==> src/rtl/sensor_conditioner_if.sv <==
// Detector/light/demand bundle between the loop-detector front end and the traffic controller.
// The master drives raw detectors, lights and the sample strobe; the slave returns conditioned demand.
interface sensor_conditioner_if #(
  parameter int CNT_W = 8
);
  logic             sample_en;
  logic             NS_raw;
  logic             EW_raw;
  logic [2:0]       NS_light;
  logic [2:0]       EW_light;
  logic             NS_sensor;
  logic             EW_sensor;
  logic [CNT_W-1:0] NS_count;
  logic [CNT_W-1:0] EW_count;
  logic             NS_fault;
  logic             EW_fault;

  modport master (
    output sample_en, NS_raw, EW_raw, NS_light, EW_light,
    input  NS_sensor, EW_sensor, NS_count, EW_count, NS_fault, EW_fault
  );

  modport slave (
    input  sample_en, NS_raw, EW_raw, NS_light, EW_light,
    output NS_sensor, EW_sensor, NS_count, EW_count, NS_fault, EW_fault
  );
endinterface

==> src/rtl/sensor_conditioner.sv <==
// Two-channel loop-detector conditioner: synchronise, debounce, count vehicles, flag stuck detectors.
// Optional SENSOR_HOLD_EN latches demand until the direction's own light turns green.
module sensor_conditioner #(
  parameter int SYNC_STAGES = 2,
  parameter int DEBOUNCE    = 4,
  parameter int STUCK_LIMIT = 60,
  parameter int CNT_W       = 8
) (
  input  logic                 clk,
  input  logic                 rst,
  sensor_conditioner_if.slave  bus
);
  localparam int DB_W = (DEBOUNCE > 1) ? $clog2(DEBOUNCE) : 1;
  localparam int ST_W = $clog2(STUCK_LIMIT + 1);
  localparam logic [CNT_W-1:0] CNT_MAX = '1;

  logic [1:0]       raw_w;
  logic [1:0]       sensor_w;
  logic [1:0]       fault_w;
  logic [CNT_W-1:0] count_w [2];

  assign raw_w = {bus.EW_raw, bus.NS_raw};

`ifdef SENSOR_HOLD_EN
  logic [2:0] light_w [2];
  assign light_w[0] = bus.NS_light;
  assign light_w[1] = bus.EW_light;
`else
  logic lights_unused;
  assign lights_unused = ^{bus.NS_light, bus.EW_light};
`endif

  genvar gi;
  generate
    for (gi = 0; gi < 2; gi++) begin : g_ch
      logic [SYNC_STAGES-1:0] sync_q, sync_d;
      logic [DB_W-1:0]        db_cnt_q, db_cnt_d;
      logic [ST_W-1:0]        st_cnt_q, st_cnt_d;
      logic [CNT_W-1:0]       count_q, count_d;
      logic                   stable_q, stable_d;
      logic                   demand_q, demand_d;
      logic                   fault_q, fault_d;
      logic                   sensor_q, sensor_d;
      logic                   sync_s;

      assign sync_s = sync_q[SYNC_STAGES-1];

      // Outputs are computed from next-state values so they move on the same edge as stable.
      always_comb begin
        sync_d   = {sync_q[SYNC_STAGES-2:0], raw_w[gi]};
        db_cnt_d = db_cnt_q;
        stable_d = stable_q;
        st_cnt_d = st_cnt_q;
        if (bus.sample_en) begin
          if (sync_s == stable_q) begin
            db_cnt_d = '0;
          end else if (db_cnt_q == DB_W'(DEBOUNCE - 1)) begin
            stable_d = sync_s;
            db_cnt_d = '0;
          end else begin
            db_cnt_d = db_cnt_q + 1'b1;
          end
          if (!stable_d) begin
            st_cnt_d = '0;
          end else if (st_cnt_q != ST_W'(STUCK_LIMIT)) begin
            st_cnt_d = st_cnt_q + 1'b1;
          end
        end
        count_d = (stable_d && !stable_q && (count_q != CNT_MAX)) ? count_q + 1'b1 : count_q;
        fault_d = (st_cnt_d == ST_W'(STUCK_LIMIT));
`ifdef SENSOR_HOLD_EN
        demand_d = stable_d | (demand_q & (light_w[gi] != 3'b001));
`else
        demand_d = stable_d;
`endif
        sensor_d = demand_d | fault_d;
      end

      always_ff @(posedge clk) begin
        if (rst) begin
          sync_q   <= '0;
          db_cnt_q <= '0;
          st_cnt_q <= '0;
          count_q  <= '0;
          stable_q <= 1'b0;
          demand_q <= 1'b0;
          fault_q  <= 1'b0;
          sensor_q <= 1'b0;
        end else begin
          sync_q   <= sync_d;
          db_cnt_q <= db_cnt_d;
          st_cnt_q <= st_cnt_d;
          count_q  <= count_d;
          stable_q <= stable_d;
          demand_q <= demand_d;
          fault_q  <= fault_d;
          sensor_q <= sensor_d;
        end
      end

      assign sensor_w[gi] = sensor_q;
      assign fault_w[gi]  = fault_q;
      assign count_w[gi]  = count_q;
    end
  endgenerate

  assign bus.NS_sensor = sensor_w[0];
  assign bus.EW_sensor = sensor_w[1];
  assign bus.NS_fault  = fault_w[0];
  assign bus.EW_fault  = fault_w[1];
  assign bus.NS_count  = count_w[0];
  assign bus.EW_count  = count_w[1];
endmodule
==> src/flat_wrapper.sv <==
// flat-port wrapper written by rule: the top's interface ports become plain ports
module sensor_conditioner_flat 
#(
  parameter int SYNC_STAGES = 2,
  parameter int DEBOUNCE    = 4,
  parameter int STUCK_LIMIT = 60,
  parameter int CNT_W       = 8
)
  (clk, rst, bus_sample_en, bus_NS_raw, bus_EW_raw, bus_NS_light, bus_EW_light, bus_NS_sensor, bus_EW_sensor, bus_NS_count, bus_EW_count, bus_NS_fault, bus_EW_fault);
  sensor_conditioner_if #(.CNT_W(CNT_W)) bus_i ();
  input  logic clk;
  input  logic rst;
  input wire logic [$bits(bus_i.sample_en)-1:0] bus_sample_en;
  input wire logic [$bits(bus_i.NS_raw)-1:0] bus_NS_raw;
  input wire logic [$bits(bus_i.EW_raw)-1:0] bus_EW_raw;
  input wire logic [$bits(bus_i.NS_light)-1:0] bus_NS_light;
  input wire logic [$bits(bus_i.EW_light)-1:0] bus_EW_light;
  output wire logic [$bits(bus_i.NS_sensor)-1:0] bus_NS_sensor;
  output wire logic [$bits(bus_i.EW_sensor)-1:0] bus_EW_sensor;
  output wire logic [$bits(bus_i.NS_count)-1:0] bus_NS_count;
  output wire logic [$bits(bus_i.EW_count)-1:0] bus_EW_count;
  output wire logic [$bits(bus_i.NS_fault)-1:0] bus_NS_fault;
  output wire logic [$bits(bus_i.EW_fault)-1:0] bus_EW_fault;
  assign bus_i.sample_en = bus_sample_en;
  assign bus_i.NS_raw = bus_NS_raw;
  assign bus_i.EW_raw = bus_EW_raw;
  assign bus_i.NS_light = bus_NS_light;
  assign bus_i.EW_light = bus_EW_light;
  assign bus_NS_sensor = bus_i.NS_sensor;
  assign bus_EW_sensor = bus_i.EW_sensor;
  assign bus_NS_count = bus_i.NS_count;
  assign bus_EW_count = bus_i.EW_count;
  assign bus_NS_fault = bus_i.NS_fault;
  assign bus_EW_fault = bus_i.EW_fault;
  sensor_conditioner #(.SYNC_STAGES(SYNC_STAGES), .DEBOUNCE(DEBOUNCE), .STUCK_LIMIT(STUCK_LIMIT), .CNT_W(CNT_W)) u_core (.clk(clk), .rst(rst), .bus(bus_i));
endmodule
==> config.mk <==
export PLATFORM = ihp-sg13g2
export DESIGN_NAME = sensor_conditioner_flat
export DESIGN_NICKNAME = d
export VERILOG_FILES = /design/src/rtl/sensor_conditioner_if.sv /design/src/rtl/sensor_conditioner.sv /design/src/flat_wrapper.sv
export SDC_FILE = /design/constraint.sdc
export NUM_CORES = 1
export LEC_CHECK = 0
export BUFFER_PORTS_ARGS = -buffer_cell sg13g2_buf_2
export CAP_MARGIN = 5
export CORE_ASPECT_RATIO = 0.7
export CORE_MARGIN = 25
export CORE_UTILIZATION = 52
export DETAILED_ROUTE_END_ITERATION = 10
export PLACE_DENSITY = 0.78
export REMOVE_ABC_BUFFERS = 1
export SYNTH_ARGS = -nofsm -noshare
export SYNTH_HDL_FRONTEND = slang
export SYNTH_SLANG_ARGS = --single-unit
==> constraint.sdc <==
create_clock -name clk -period 1.2 [get_ports clk]
set_clock_uncertainty 0.1 [all_clocks]
set_input_delay 0.06 -clock clk [delete_from_list [all_inputs] [get_ports clk]]
set_output_delay 0.06 -clock clk [all_outputs]
set_load 0.05 [all_outputs]
* Yosys cells after proc, flatten, opt, wreduce, memory -nomap -nowiden
Index checks and enable logic that the tools add are counted.
Storage, ports and cells: register bits 42, bits of input ports 11, output and inout port bits 20, logic and storage cells 56
Cells by class: add/subtract/negate cells 6, eq/ne operators 10, multiplexer cells 18, bitwise gates (word level) 2, reduce and logical (&&, ||, !) cells 6
Operators by type and width (count):
- two-way mux 6 bit | 6
- adder 8 x 1 -> 8 bit (second input constant) | 2
- != test 8 bit (second input constant) | 2
- adder 6 x 1 -> 6 bit (second input constant) | 2
- == test 6 bit (second input constant) | 2
- != test 6 bit (second input constant) | 2
- two-way mux 1 bit | 8
- two-way mux 2 bit | 4
- adder 2 x 1 -> 2 bit (second input constant) | 2
- == test 2 bit (second input constant) | 2
- logical AND 1 bit | 4
- == test 1 bit | 2
- zero test 1 bit | 2
- bitwise OR 1 bit | 2

* Depth between registers and ports, before layout
Gate-level depths: netlist of run 1.
depth after elaboration 8, depth in mapped cells 7, depth with buffers taken out 5

* Worst setup path before layout of run 1
Ideal clock, no wire load.
path kind register to register, from reg u_core.g_ch[0].count_q[0], in the netlist u_core.bus.NS_count[0], to reg u_core.g_ch[0].count_q[5], in the netlist u_core.bus.NS_count[5], setup time 0.116 ns, data arrival time 1.097 ns, required time 0.984 ns, setup slack -0.113 ns, stages on the path, launching flop included 6, path buffers 0, clock period less this slack 1.313 ns, cells stage by stage dfrbpq_1 nand3_1 nor4_1 nand3_1 mux2_1 and2_1
On the way: cells in the longest elaborated chain, start to end 2, elaborated cells between the ends (all ways) 3, those cells by class add/sub (1); eq/ne (1); reduce/logical (1)
RTL lines:
- start: declaration | line sensor_conditioner.sv:39 | logic [CNT_W-1:0] count_q, count_d;
- start signal: assignment | line sensor_conditioner.sv:93 | count_q <= count_d;
- branches (longest 2 deep; another with adder 8 x 1 -> 8 bit)
Several ways; the timed one is not identified. A chain may end at the register's enable or synchronous reset.

* Worst setup path in the final report of run 1
from reg u_core.g_ch[1].sync_q[1], to reg u_core.g_ch[1].sensor_q, in the netlist u_core.bus.EW_sensor
On the way: cells in the longest elaborated chain, start to end 7, elaborated cells between the ends (all ways) 9, those cells by class eq/ne (2); mux (6); bitwise (1)
RTL lines:
- start: declaration | line sensor_conditioner.sv:36 | logic [SYNC_STAGES-1:0] sync_q, sync_d;
- start signal: assignment | line sensor_conditioner.sv:90 | sync_q <= sync_d;
- two-way mux 1 bit / == test 1 bit (equally long branches) | line sensor_conditioner.sv:57, sensor_conditioner.sv:55
- two-way mux 1 bit * | line sensor_conditioner.sv:55 | if (sync_s == stable_q) begin
- two-way mux 1 bit * | line sensor_conditioner.sv:54 | if (bus.sample_en) begin
- two-way mux 6 bit | line sensor_conditioner.sv:63 | if (!stable_d) begin
- two-way mux 6 bit | line sensor_conditioner.sv:54
- == test 6 bit | line sensor_conditioner.sv:70 | fault_d = (st_cnt_d == ST_W'(STUCK_LIMIT));
- bitwise OR 1 bit * | line sensor_conditioner.sv:76 | sensor_d = demand_d | fault_d;
- end signal: assignment | line sensor_conditioner.sv:97 | sensor_q <= sensor_d;
- end: declaration | line sensor_conditioner.sv:43 | logic sensor_q, sensor_d;
Mark *: on every way between the ends. The rest lies on a longest branch, timed or not. The select of a mux whose other input is x is not followed.

==> flow_summary_export.csv, run 1 <==
group,metric,value,unit
outcome,status,"finished with violations",
outcome,violations,"setup timing",
routing,wl_metal4,238,um
placed_design,pre_cts_ws,-0.0340,ns
global_route,antenna_found_initial,0,
cells_and_area,area.growth.synth_to_final,29.7,%
global_route,metal4_usage,0.00187,
clocking,cts_buffer_depth,2,
clocking,cts_max_level,3,
cells_and_area,final-instance-count-excl-fill,376,
synth,post-synth-top-area-fraction,0.516,
placed_design,place.port_buffers,24,
synth,yosysSeqAreaShare,0.516,
routing,drtAntennaViolNets,0,
synth,synth_area_per_cell,16.2,um2
cells_and_area,fin_nets,383,
cells_and_area,utilization,0.730,
sta,fin_crit,1.23,ns
placed_design,dp_hpwl,5.53,mm
synth,yosys_warnings,1,
sta,finalMaxSlewViolations,0,
die,rows,18,
routing,drt-pass1-iter-count,4,
cells_and_area,fillerInstances,323,
synth,netlist_area,0.00399,mm2
die,die_w,155,um
synth,synthCells,246,
synth,synth.distinct_cells,28,
global_route,grt_start_max_net_pins,9,
die,taps,0,
pwr,powerDensity,500,mW/mm2
synth,ys.flop_type,"dfrbpq_1",
sta,tightest_slew,0.258,ns
routing,metal3_length,3.13,mm
routing,wl_per_cell,19.9,um
global_route,grt_use_metal2,0.136,
clocking,path_clk_slew,0.05,ns
die,ioPinCount,31,
pwr,vdd_drop_max,6.94,mV
worst_hold_path,hold_class,"input pin to flip-flop",
clocking,cts_tree,"done",
clocking,cts_buffers,9,
placed_design,dp.cells,350,
worst_setup_path,endpoint_kind,"flip-flop",
global_route,gr-usage-metal3,0.0845,
worst_setup_path,cp.arrival,1.24,ns
global_route,grt_pass1_vias,2060,
clocking,clock_latency,0.23,ns
sta,fin_tns_setup,-0.0469,ns
die,die_h,123,um
sta,hold_viol,0,
cells_and_area,drive_gt1_frac,0.165,
routing,avgViaCountPerCell,5.46,
synth,ys_seq_elements,42,
sta,fin_ws,-0.0309,ns
placed_design,globalplace.congestion,0.470,
sta,rsz0062_at_grt,"true",
sta,drv_fanout,0,
die,die_area,0.0191,mm2
synth,synthTopCellsByArea,"dfrbpq_1, nor2_1, a21oi_1",
global_route,grt_use_total,0.0541,
routing,wl_metal2,4.13,mm
clocking,root_buffer,"buf_4",
clocking,cts_sinks,42,
routing,vias,2052,
worst_setup_path,start_kind,"flip-flop",
global_route,top_usage_layer,"Metal2",
pwr,leakage,146,nW
global_route,grt_first_pass_wirelength,11.9,mm
sta,hold_slack,0.105,ns
cells_and_area,num_antenna_cells,0,
cells_and_area,regArea,0.00207,mm2
worst_setup_path,path_max_fanout,5,
routing,first_iter_violations,139,
cells_and_area,multi_input_area,0.00186,mm2
synth,synth_top_area_cell,"dfrbpq_1",
sta,relSlewSlack,0.897,
global_route,overflow,0,
job,maxCapViolations,0,
sta,setup_viol,2,
worst_setup_path,crit_type,"flip-flop to flip-flop",
sta,timing.fmax,0.812,GHz
sta,period_share,1.03,
routing,drc,0,
routing,routed_wl,7.50,mm
worst_setup_path,cp_data_required_time,1.21,ns
die,initial_core_util,0.562,
die,core-area,0.00709,mm2
[power by group]
| group | internal, mW | switching (mW) |
|---|---|---|
| Combinational | 0.0238 | 0.0493 |
| Sequential | 1.90 | 0.00216 |
| Clock | 0.290 | 0.325 |
[worst max-delay path: stages, from the launching register on]
cell and delay, ns:
dfrbpq_1 0.19, nand4_1 0.15, o21ai_1 0.16, a22oi_1 0.12, a221oi_1 0.23, a21o_1 0.16
[cells by family after synthesis]
group | Yosys count | synth area share
multiplexers | 3 | 0.0137
flip-flops | 42 | 0.516
XOR/XNOR | 13 | 0.0473
AO/OA/AOI/OAI | 45 | 0.112
other | 1 | 0.00182
AND/OR/NAND/NOR | 122 | 0.273
buffers and inverters | 20 | 0.0364
[registers in the layout, summed over array words and instances, names as in the netlist]
signal / count
u_core.bus.NS_sensor: 1
u_core.g_ch.stable_q: 2
u_core.bus.EW_count: 8
u_core.bus.NS_fault: 1
u_core.g_ch.st_cnt_q: 12
u_core.bus.NS_count: 8
u_core.bus.EW_fault: 1
u_core.g_ch.db_cnt_q: 4
u_core.g_ch.sync_q: 4
u_core.bus.EW_sensor: 1
[worst paths after layout]
kind,start,end,slack [ns],cells after the start
worst max-delay path,u_core.g_ch[1].sync_q[1],u_core.bus.EW_sensor,-0.03,5
worst min-delay path,bus_sample_en,u_core.g_ch[0].db_cnt_q[1],0.11,4
worst max register to register,u_core.g_ch[1].sync_q[1],u_core.bus.EW_sensor,-0.03,5
worst min register to register,u_core.g_ch[1].sync_q[0],u_core.g_ch[1].sync_q[1],0.16,1
[layout by cell type, fill, tap and decap left out, types with 2 or more instances in the layout]
cell type      synthesis  final
a21o_1                 2      2
a21oi_1               21     20
a221oi_1               4      4
a22oi_1                5      5
and2_1                12     12
and3_1                 4      4
and4_1                 2      2
buf_1                  6     45
buf_2                  2     33
buf_4                  0     10
dfrbpq_1              42     36
dfrbpq_2               0      6
dlygate4sd3_1          0      3
inv_1                 11     17
mux2_2                 0      2
nand2_1               18     18
nand2b_1               4      4
nand3_1               11     11
nand3b_1               3      3
nand4_1               10     10
nor2_1                30     29
nor2b_1                9      8
nor3_1                12     10
nor3_2                 0      2
nor4_2                 0      5
o21ai_1               13     13
tiehi                  1     42
xnor2_1                7      7
xor2_1                 6      6
[routing by layer]
metal   part of all wire  vias to the layer above
Metal1                 -                     1106
Metal2              0.55                      904
Metal3              0.42                       42
Metal4             0.032                        0
Metal5                 0                        -
[cells in the mapped netlist (all sizes together) (6+ instances only)]
cell type and instances:
buf 9, xnor2 7, a21oi 21, nand2 18, inv 11, nand4 10, dfrbpq 42, nor2b 9
nor2 30, nor3 12, xor2 6, nand3 11, o21ai 13, and2 12
[stage by stage]
step / area, um2 / power, mW
after floorplan: 4200 / 1.95
after global placement: 4780 / 1.98
after detailed placement: 4780 / 1.99
after CTS: 5030 / 2.60
after global routing: 5170 / 2.67
final: 5170 / 2.59
[timing repair]
item	in CTS	in global routing
hold endpoints to repair	5	0
hold buffers	3	0
resized for setup	7	16
setup endpoints to repair	5	22
setup buffers	2	6
pin swaps	10	11
[area by class of cell]
type                            instances  share of cell area
Sequential cell                        42               0.400
Multi-Input combinational cell        183               0.360
Timing Repair Buffer                   83               0.138
Tie cell                               42              0.0589
Clock buffer                            9              0.0253
Inverter                               11              0.0116
Clock inverter                          6             0.00632
Note: power is estimated with default switching activity, not from simulation.
==> run 2: changes to the inputs <==
--- a/config.mk
+++ b/config.mk
@@ -9,9 +9,10 @@
 export CAP_MARGIN = 5
 export CORE_ASPECT_RATIO = 0.7
 export CORE_MARGIN = 25
-export CORE_UTILIZATION = 52
+export CORE_UTILIZATION = 53
+export CTS_BUF_LIST = sg13g2_buf_4
 export DETAILED_ROUTE_END_ITERATION = 10
-export PLACE_DENSITY = 0.78
+export PLACE_DENSITY = 0.79
 export REMOVE_ABC_BUFFERS = 1
 export SYNTH_ARGS = -nofsm -noshare
 export SYNTH_HDL_FRONTEND = slang
==> run 2 against run 1 <==
The flow still finishes with violations (setup timing); cell count grew 0.27%; die area fell by 1.2%; critical path depth grew 3; core utilization grew 1.0 points; non-clock buffer count up 1; flip-flop and latch count is the same; register-to-register slack barely moved; clock-buffer cell count unchanged; critical endpoint is now u_core.bus.EW_count[4].
==> flow_summary_export.csv, run 2 (synthesis gave the netlist of run 1 again) <==
group,metric,value,unit
outcome,status,"finished with violations",
outcome,violations,"setup timing",
sta,timing.fmax,0.820,GHz
clocking,root_buffer,"buf_4",
clocking,cts_max_level,3,
pwr,leakage,137,nW
sta,fin_crit,1.22,ns
pwr,seqPwrFrac,0.738,
global_route,antenna_found_initial,0,
pwr,power,2.57,mW
routing,routed_wl,7.42,mm
die,die_area,0.0188,mm2
global_route,grt_first_pass_wirelength,11.9,mm
routing,first_iter_violations,116,
die,core-area,0.00702,mm2
clocking,cts_buffers,9,
global_route,grt_start_max_net_pins,9,
sta,finalMaxSlewViolations,0,
cells_and_area,top_register,"u_core.g_ch.st_cnt_q",
worst_hold_path,hold_class,"input pin to flip-flop",
routing,wl_per_cell,19.7,um
worst_setup_path,reg2regPathDepth,8,
die,initial_core_util,0.568,
placed_design,place.port_buffers,24,
cells_and_area,utilization,0.740,
routing,drt-pass1-iter-count,4,
worst_setup_path,max_stage_delay,0.20,ns
global_route,grt_pass1_vias,2110,
clocking,cts_sinks,42,
global_route,overflow,0,
worst_setup_path,cpMaxStageDelayCell,"dfrbpq_2",
routing,drtAntennaViolNets,0,
cells_and_area,drive_gt1_frac,0.178,
sta,tightest_slew,0.256,ns
die,taps,0,
cells_and_area,fin_nets,384,
clocking,cts_buffer_depth,2,
worst_setup_path,path_max_fanout,4,
pwr,p_clk_frac,0.234,
cells_and_area,final_common_cell,"tiehi",
cells_and_area,multi_input_area,0.00187,mm2
clocking,clock_latency,0.23,ns
pwr,power_switching,0.362,mW
worst_setup_path,cp.arrival,1.23,ns
die,die_w,154,um
cells_and_area,layout_common_cells,"tiehi, buf_1, buf_2",
sta,drv_fanout,0,
sta,relSlewSlack,0.898,
worst_setup_path,start_kind,"flip-flop",
die,die_h,123,um
worst_setup_path,crit_type,"flip-flop to flip-flop",
sta,period_share,1.02,
pwr,powerDensity,496,mW/mm2
worst_setup_path,cp_common_cell,"buf_2",
pwr,switching_share,0.141,
placed_design,dp_hpwl,5.59,mm
sta,rsz0062_at_grt,"true",
routing,drc,0,
sta,fin_ws,-0.0202,ns
placed_design,globalplace.congestion,0.476,
worst_setup_path,endpoint_kind,"flip-flop",
sta,setup_viol,1,
worst_hold_path,hold-path-cell-count,4,
worst_setup_path,cp_data_required_time,1.21,ns
routing,avgViaCountPerCell,5.49,
die,ioPinCount,31,
cells_and_area,num_antenna_cells,0,
cells_and_area,stdcell_area,0.00519,mm2
cells_and_area,area.growth.synth_to_final,30.3,%
cells_and_area,largest_register_ffs,12,
placed_design,placedInstanceArea,0.00476,mm2
sta,hold_viol,0,
worst_setup_path,path_cells,"nand4_1 -> buf_2 -> buf_1 -> nor2_2 -> buf_2 -> nand3_1 -> xnor2_1 -> nor2_1",
placed_design,pre_cts_ws,-0.0262,ns
routing,vias,2070,
job,maxCapViolations,0,
cells_and_area,regArea,0.00207,mm2
pwr,vdd_drop_max,5.02,mV
clocking,cts_tree,"done",
die,rows,18,
pwr,p_int,2.21,mW
cells_and_area,fillerInstances,327,
pwr,pwr-share-comb,0.028,
clocking,path_clk_slew,0.05,ns
global_route,grt_use_total,0.0533,
-- run 2: cell count changes in the layout (fill, tap and decap cells not counted), sizes merged --
cell,delta
buf,+1
-- run 2: worst max-delay path, delay by kind of cell, from the launching register on --
family | cells | cell delay, ns
xor+xnor | 1 | 0.11
simple gates | 4 | 0.40
flops | 1 | 0.20
buf+inv | 3 | 0.31
-- run 2: per-layer routing --
layer / wire length [um] / global-route usage / up-vias
Metal3: 3150 / 0.0865 / 71
Metal1: - / - / 1106
Metal2: 3930 / 0.131 / 893
Metal4: 336 / 0.000471 / 0
Metal5: 0 / 0 / -
-- run 2: stage by stage --
| step | TNS [ns] | hold WS, ns | cells |
|---|---|---|---|
| 6_report | -0.0202 | 0.0553 | 377 |
| 5_1_grt | -0.683 | 0.0499 | 377 |
| 4_1_cts | -0.0324 | 0.0457 | 371 |
| 3_5_place_dp | -0.0598 | 0.113 | 349 |
| 3_3_place_gp | 0 | 0.115 | 349 |
| 2_1_floorplan | -0.297 | 0.0127 | 278 |
-- run 2: repair_timing --
item,4_1_cts,5_1_grt
hold buffers,3,0
hold endpoints to repair,7,0
gates resized for setup,6,23
pin swaps,6,23
setup buffers,4,7
setup endpoints to repair,7,24
-- run 2: layout make-up --
cell class | count | area share
sequential | 42 | 0.398
tie | 42 | 0.0587
inverter | 11 | 0.0115
timing repair buffer | 84 | 0.140
clock buffer | 9 | 0.0251
multi-input combinational | 183 | 0.360
clock inverter | 6 | 0.00629
-- run 2: path summary, 6_finish.rpt --
kind                              startpoint                          to  slack [ns]
setup / recovery  u_core.g_ch[1].db_cnt_q[0]      u_core.bus.EW_count[4]       -0.02
hold reg to reg     u_core.g_ch[1].sync_q[0]    u_core.g_ch[1].sync_q[1]        0.16
hold / removal                 bus_sample_en  u_core.g_ch[1].st_cnt_q[0]        0.06
setup reg to reg  u_core.g_ch[1].db_cnt_q[0]      u_core.bus.EW_count[4]       -0.02
-- run 2: power by group through the flow --
stage / clock (mW) / sequential (mW) / combinational (mW)
after detailed placement: 0 / 1.92 / 0.0630
final: 0.602 / 1.90 / 0.0733
after global routing: 0.677 / 1.90 / 0.0835
after CTS: 0.624 / 1.90 / 0.0689
after global placement: 0 / 1.92 / 0.0614
after floorplan: 0 / 1.92 / 0.0269
==> run 3: changes to the inputs <==
--- a/config.mk
+++ b/config.mk
@@ -13,7 +13,6 @@
 export CTS_BUF_LIST = sg13g2_buf_4
 export DETAILED_ROUTE_END_ITERATION = 10
 export PLACE_DENSITY = 0.79
-export REMOVE_ABC_BUFFERS = 1
 export SYNTH_ARGS = -nofsm -noshare
 export SYNTH_HDL_FRONTEND = slang
 export SYNTH_SLANG_ARGS = --single-unit
==> run 3 against run 2 <==
The flow now finishes without violations; worst hold slack improved by 0.028 ns; core utilization shrank 0.26 points; routed wire length increased by 2.1%; power rose by 0.93%; non-clock buffer count is 2 lower; critical endpoint is now u_core.bus.EW_count[6]; largest power group unchanged; clock-buffer cell count is the same; register-to-register slack better by 0.03 ns; clock power up 4.3%; sequential share of layout area up 0.42 points; maximum frequency is 2.9% higher; critical path depth down 1; global-route usage is 0.094 points higher.
==> flow_summary_export.csv, run 3 (synthesis gave the netlist of run 1 again) <==
group,metric,value,unit
sta,fin_tns_setup,0,ns
cells_and_area,num_antenna_cells,0,
cells_and_area,drive_gt1_frac,0.186,
sta,setup_viol,0,
die,die_area,0.0188,mm2
worst_setup_path,cp.arrival,1.20,ns
routing,drt-pass1-iter-count,4,
worst_setup_path,start_kind,"flip-flop",
cells_and_area,largest_register_ffs,12,
sta,hold_viol,0,
sta,period_share,0.988,
die,die_h,123,um
routing,drtAntennaViolNets,0,
worst_setup_path,endpoint_kind,"flip-flop",
routing,routed_wl,7.57,mm
worst_setup_path,r2r_end,"u_core.bus.EW_count[6]",
pwr,leakage,137,nW
worst_setup_path,path_delay_family,"simple AND/OR/NAND/NOR gates",
worst_setup_path,path_cells,"nand4_1 -> buf_1 -> nor4_2 -> buf_2 -> nand3_1 -> nor2_1 -> nor3_1",
worst_setup_path,cpMaxStageDelayCell,"dfrbpq_2",
routing,topRoutingLayerUsed,"Metal5",
pwr,p_clk_frac,0.242,
die,initial_core_util,0.568,
worst_setup_path,crit_type,"flip-flop to flip-flop",
clocking,cts_buffer_depth,2,
sta,timing.fmax,0.843,GHz
worst_setup_path,startpoint,"u_core.g_ch[1].db_cnt_q[1]",
worst_setup_path,cp_data_required_time,1.21,ns
pwr,switching_share,0.148,
routing,avgViaCountPerCell,5.53,
worst_setup_path,max_stage_delay,0.21,ns
placed_design,dp.cells,346,
placed_design,pre_cts_ws,-0.0292,ns
global_route,grt_pass1_vias,2012,
clocking,cts_buffers,9,
global_route,grt_start_max_net_pins,9,
die,die_w,154,um
sta,finalMaxSlewViolations,0,
sta,rsz0062_at_grt,"true",
pwr,powerDensity,502,mW/mm2
die,rows,18,
cells_and_area,fillerInstances,327,
clocking,clock_latency,0.24,ns
sta,relSlewSlack,0.919,
global_route,overflow,0,
worst_setup_path,reg2regPathDepth,7,
cells_and_area,final_common_cell,"buf_1",
pwr,vdd_drop_max,4.21,mV
clocking,cts_sinks,42,
global_route,grt_use_total,0.0542,
clocking,cts_tree,"done",
cells_and_area,regArea,0.00208,mm2
die,taps,0,
routing,wl_metal4,279,um
sta,fin_crit,1.19,ns
routing,metal3_length,3.00,mm
pwr,power,2.60,mW
die,core-area,0.00702,mm2
worst_setup_path,path_max_fanout,4,
cells_and_area,multi_input_area,0.00188,mm2
sta,tightest_slew,0.204,ns
worst_hold_path,hold_class,"input pin to flip-flop",
pwr,power_switching,0.386,mW
pwr,seqPwrFrac,0.731,
sta,fin_ws,0.0140,ns
placed_design,dp_hpwl,5.47,mm
die,ioPinCount,31,
cells_and_area,layout_common_cells,"buf_1, tiehi, buf_2",
pwr,pwr-share-comb,0.027,
routing,first_iter_violations,139,
global_route,grt_first_pass_wirelength,11.7,mm
outcome,status,"finished clean",
routing,wl_metal2,4.29,mm
worst_setup_path,critical_path_buf_inv_count,2,
job,maxCapViolations,0,
global_route,antenna_found_initial,0,
routing,vias,2078,
worst_setup_path,worst-path-stages,7,
clocking,cts_max_level,3,
placed_design,place.port_buffers,24,
routing,drc,0,
routing,wl_per_cell,20.1,um
clocking,path_clk_slew,0.05,ns
cells_and_area,final-instance-count-excl-fill,376,
pwr,p_int,2.21,mW
cells_and_area,top_register,"u_core.g_ch.st_cnt_q",
worst_setup_path,r2r_slack,0.01,ns
worst_setup_path,regToRegStartpoint,"u_core.g_ch[1].db_cnt_q[1]",
clocking,root_buffer,"buf_4",
worst_setup_path,crit_end,"u_core.bus.EW_count[6]",
sta,drv_fanout,0,
cells_and_area,fin_nets,382,
placed_design,globalplace.congestion,0.490,
cells_and_area,area.growth.synth_to_final,29.9,%
==> run 3: cell types whose count changed in the layout (fill, tap and decap cells not counted), sizes merged <==
| cell | before | now |
|---|---|---|
| inv | 17 | 18 |
| buf | 90 | 88 |
==> run 3: what timing repair did <==
item | CTS | global route
setup buffers | 4 | 7
endpoints found under the setup margin | 6 | 23
endpoints found under the hold margin | 6 | 0
pin swaps | 4 | 20
hold buffers | 3 | 0
gates resized for setup | 3 | 24
==> run 3: worst min-delay path, stage by stage <==
cell and delay [ns]:
buf_2 0.09, buf_1 0.14, a221oi_1 0.09
==> run 3: metal layers <==
| layer | vias to the layer above | GRT usage |
|---|---|---|
| Metal1 | 1104 | - |
| Metal2 | 897 | 0.140 |
| Metal3 | 75 | 0.0829 |
| Metal4 | 2 | 0 |
| Metal5 | - | 0 |
==> run 3: power groups by stage <==
stage	clock network, mW	logic (mW)	registers [mW]
finish	0.628	0.0706	1.90
global route	0.705	0.0805	1.90
global placement	0	0.0587	1.92
floorplan	0	0.0435	1.92
CTS	0.637	0.0664	1.90
detailed placement	0	0.0601	1.92
==> run 3: area by class of cell <==
type,count,area share
clock buffers,9,0.0252
repair buffers,82,0.131
inverters,11,0.0116
tie cells,42,0.0589
clock inverters,7,0.00736
flip-flops and latches,42,0.402
multi-input cells,183,0.363
==> run 3: metrics by stage <==
stage | instance area (um2) | hold slack [ns] | util
after floorplan | 4320 | 0.0501 | -
after global routing | 5180 | 0.0976 | 0.737
after global placement | 4760 | 0.114 | 0.678
final | 5180 | 0.0837 | 0.737
after detailed placement | 4760 | 0.119 | 0.678
after CTS | 5020 | 0.0697 | 0.715
==> run 3: worst min path at each step <==
stage                       start                         end  slack [ns]  cells past startpoint
floorplan              bus_NS_raw    u_core.g_ch[0].sync_q[0]        0.05                      1
global placement       bus_NS_raw    u_core.g_ch[0].sync_q[0]        0.11                      2
detailed placement     bus_EW_raw    u_core.g_ch[1].sync_q[0]        0.12                      2
CTS                 bus_sample_en  u_core.g_ch[0].db_cnt_q[1]        0.07                      4
global route        bus_sample_en  u_core.g_ch[0].db_cnt_q[1]         0.1                      4
finish              bus_sample_en  u_core.g_ch[0].st_cnt_q[5]        0.08                      3
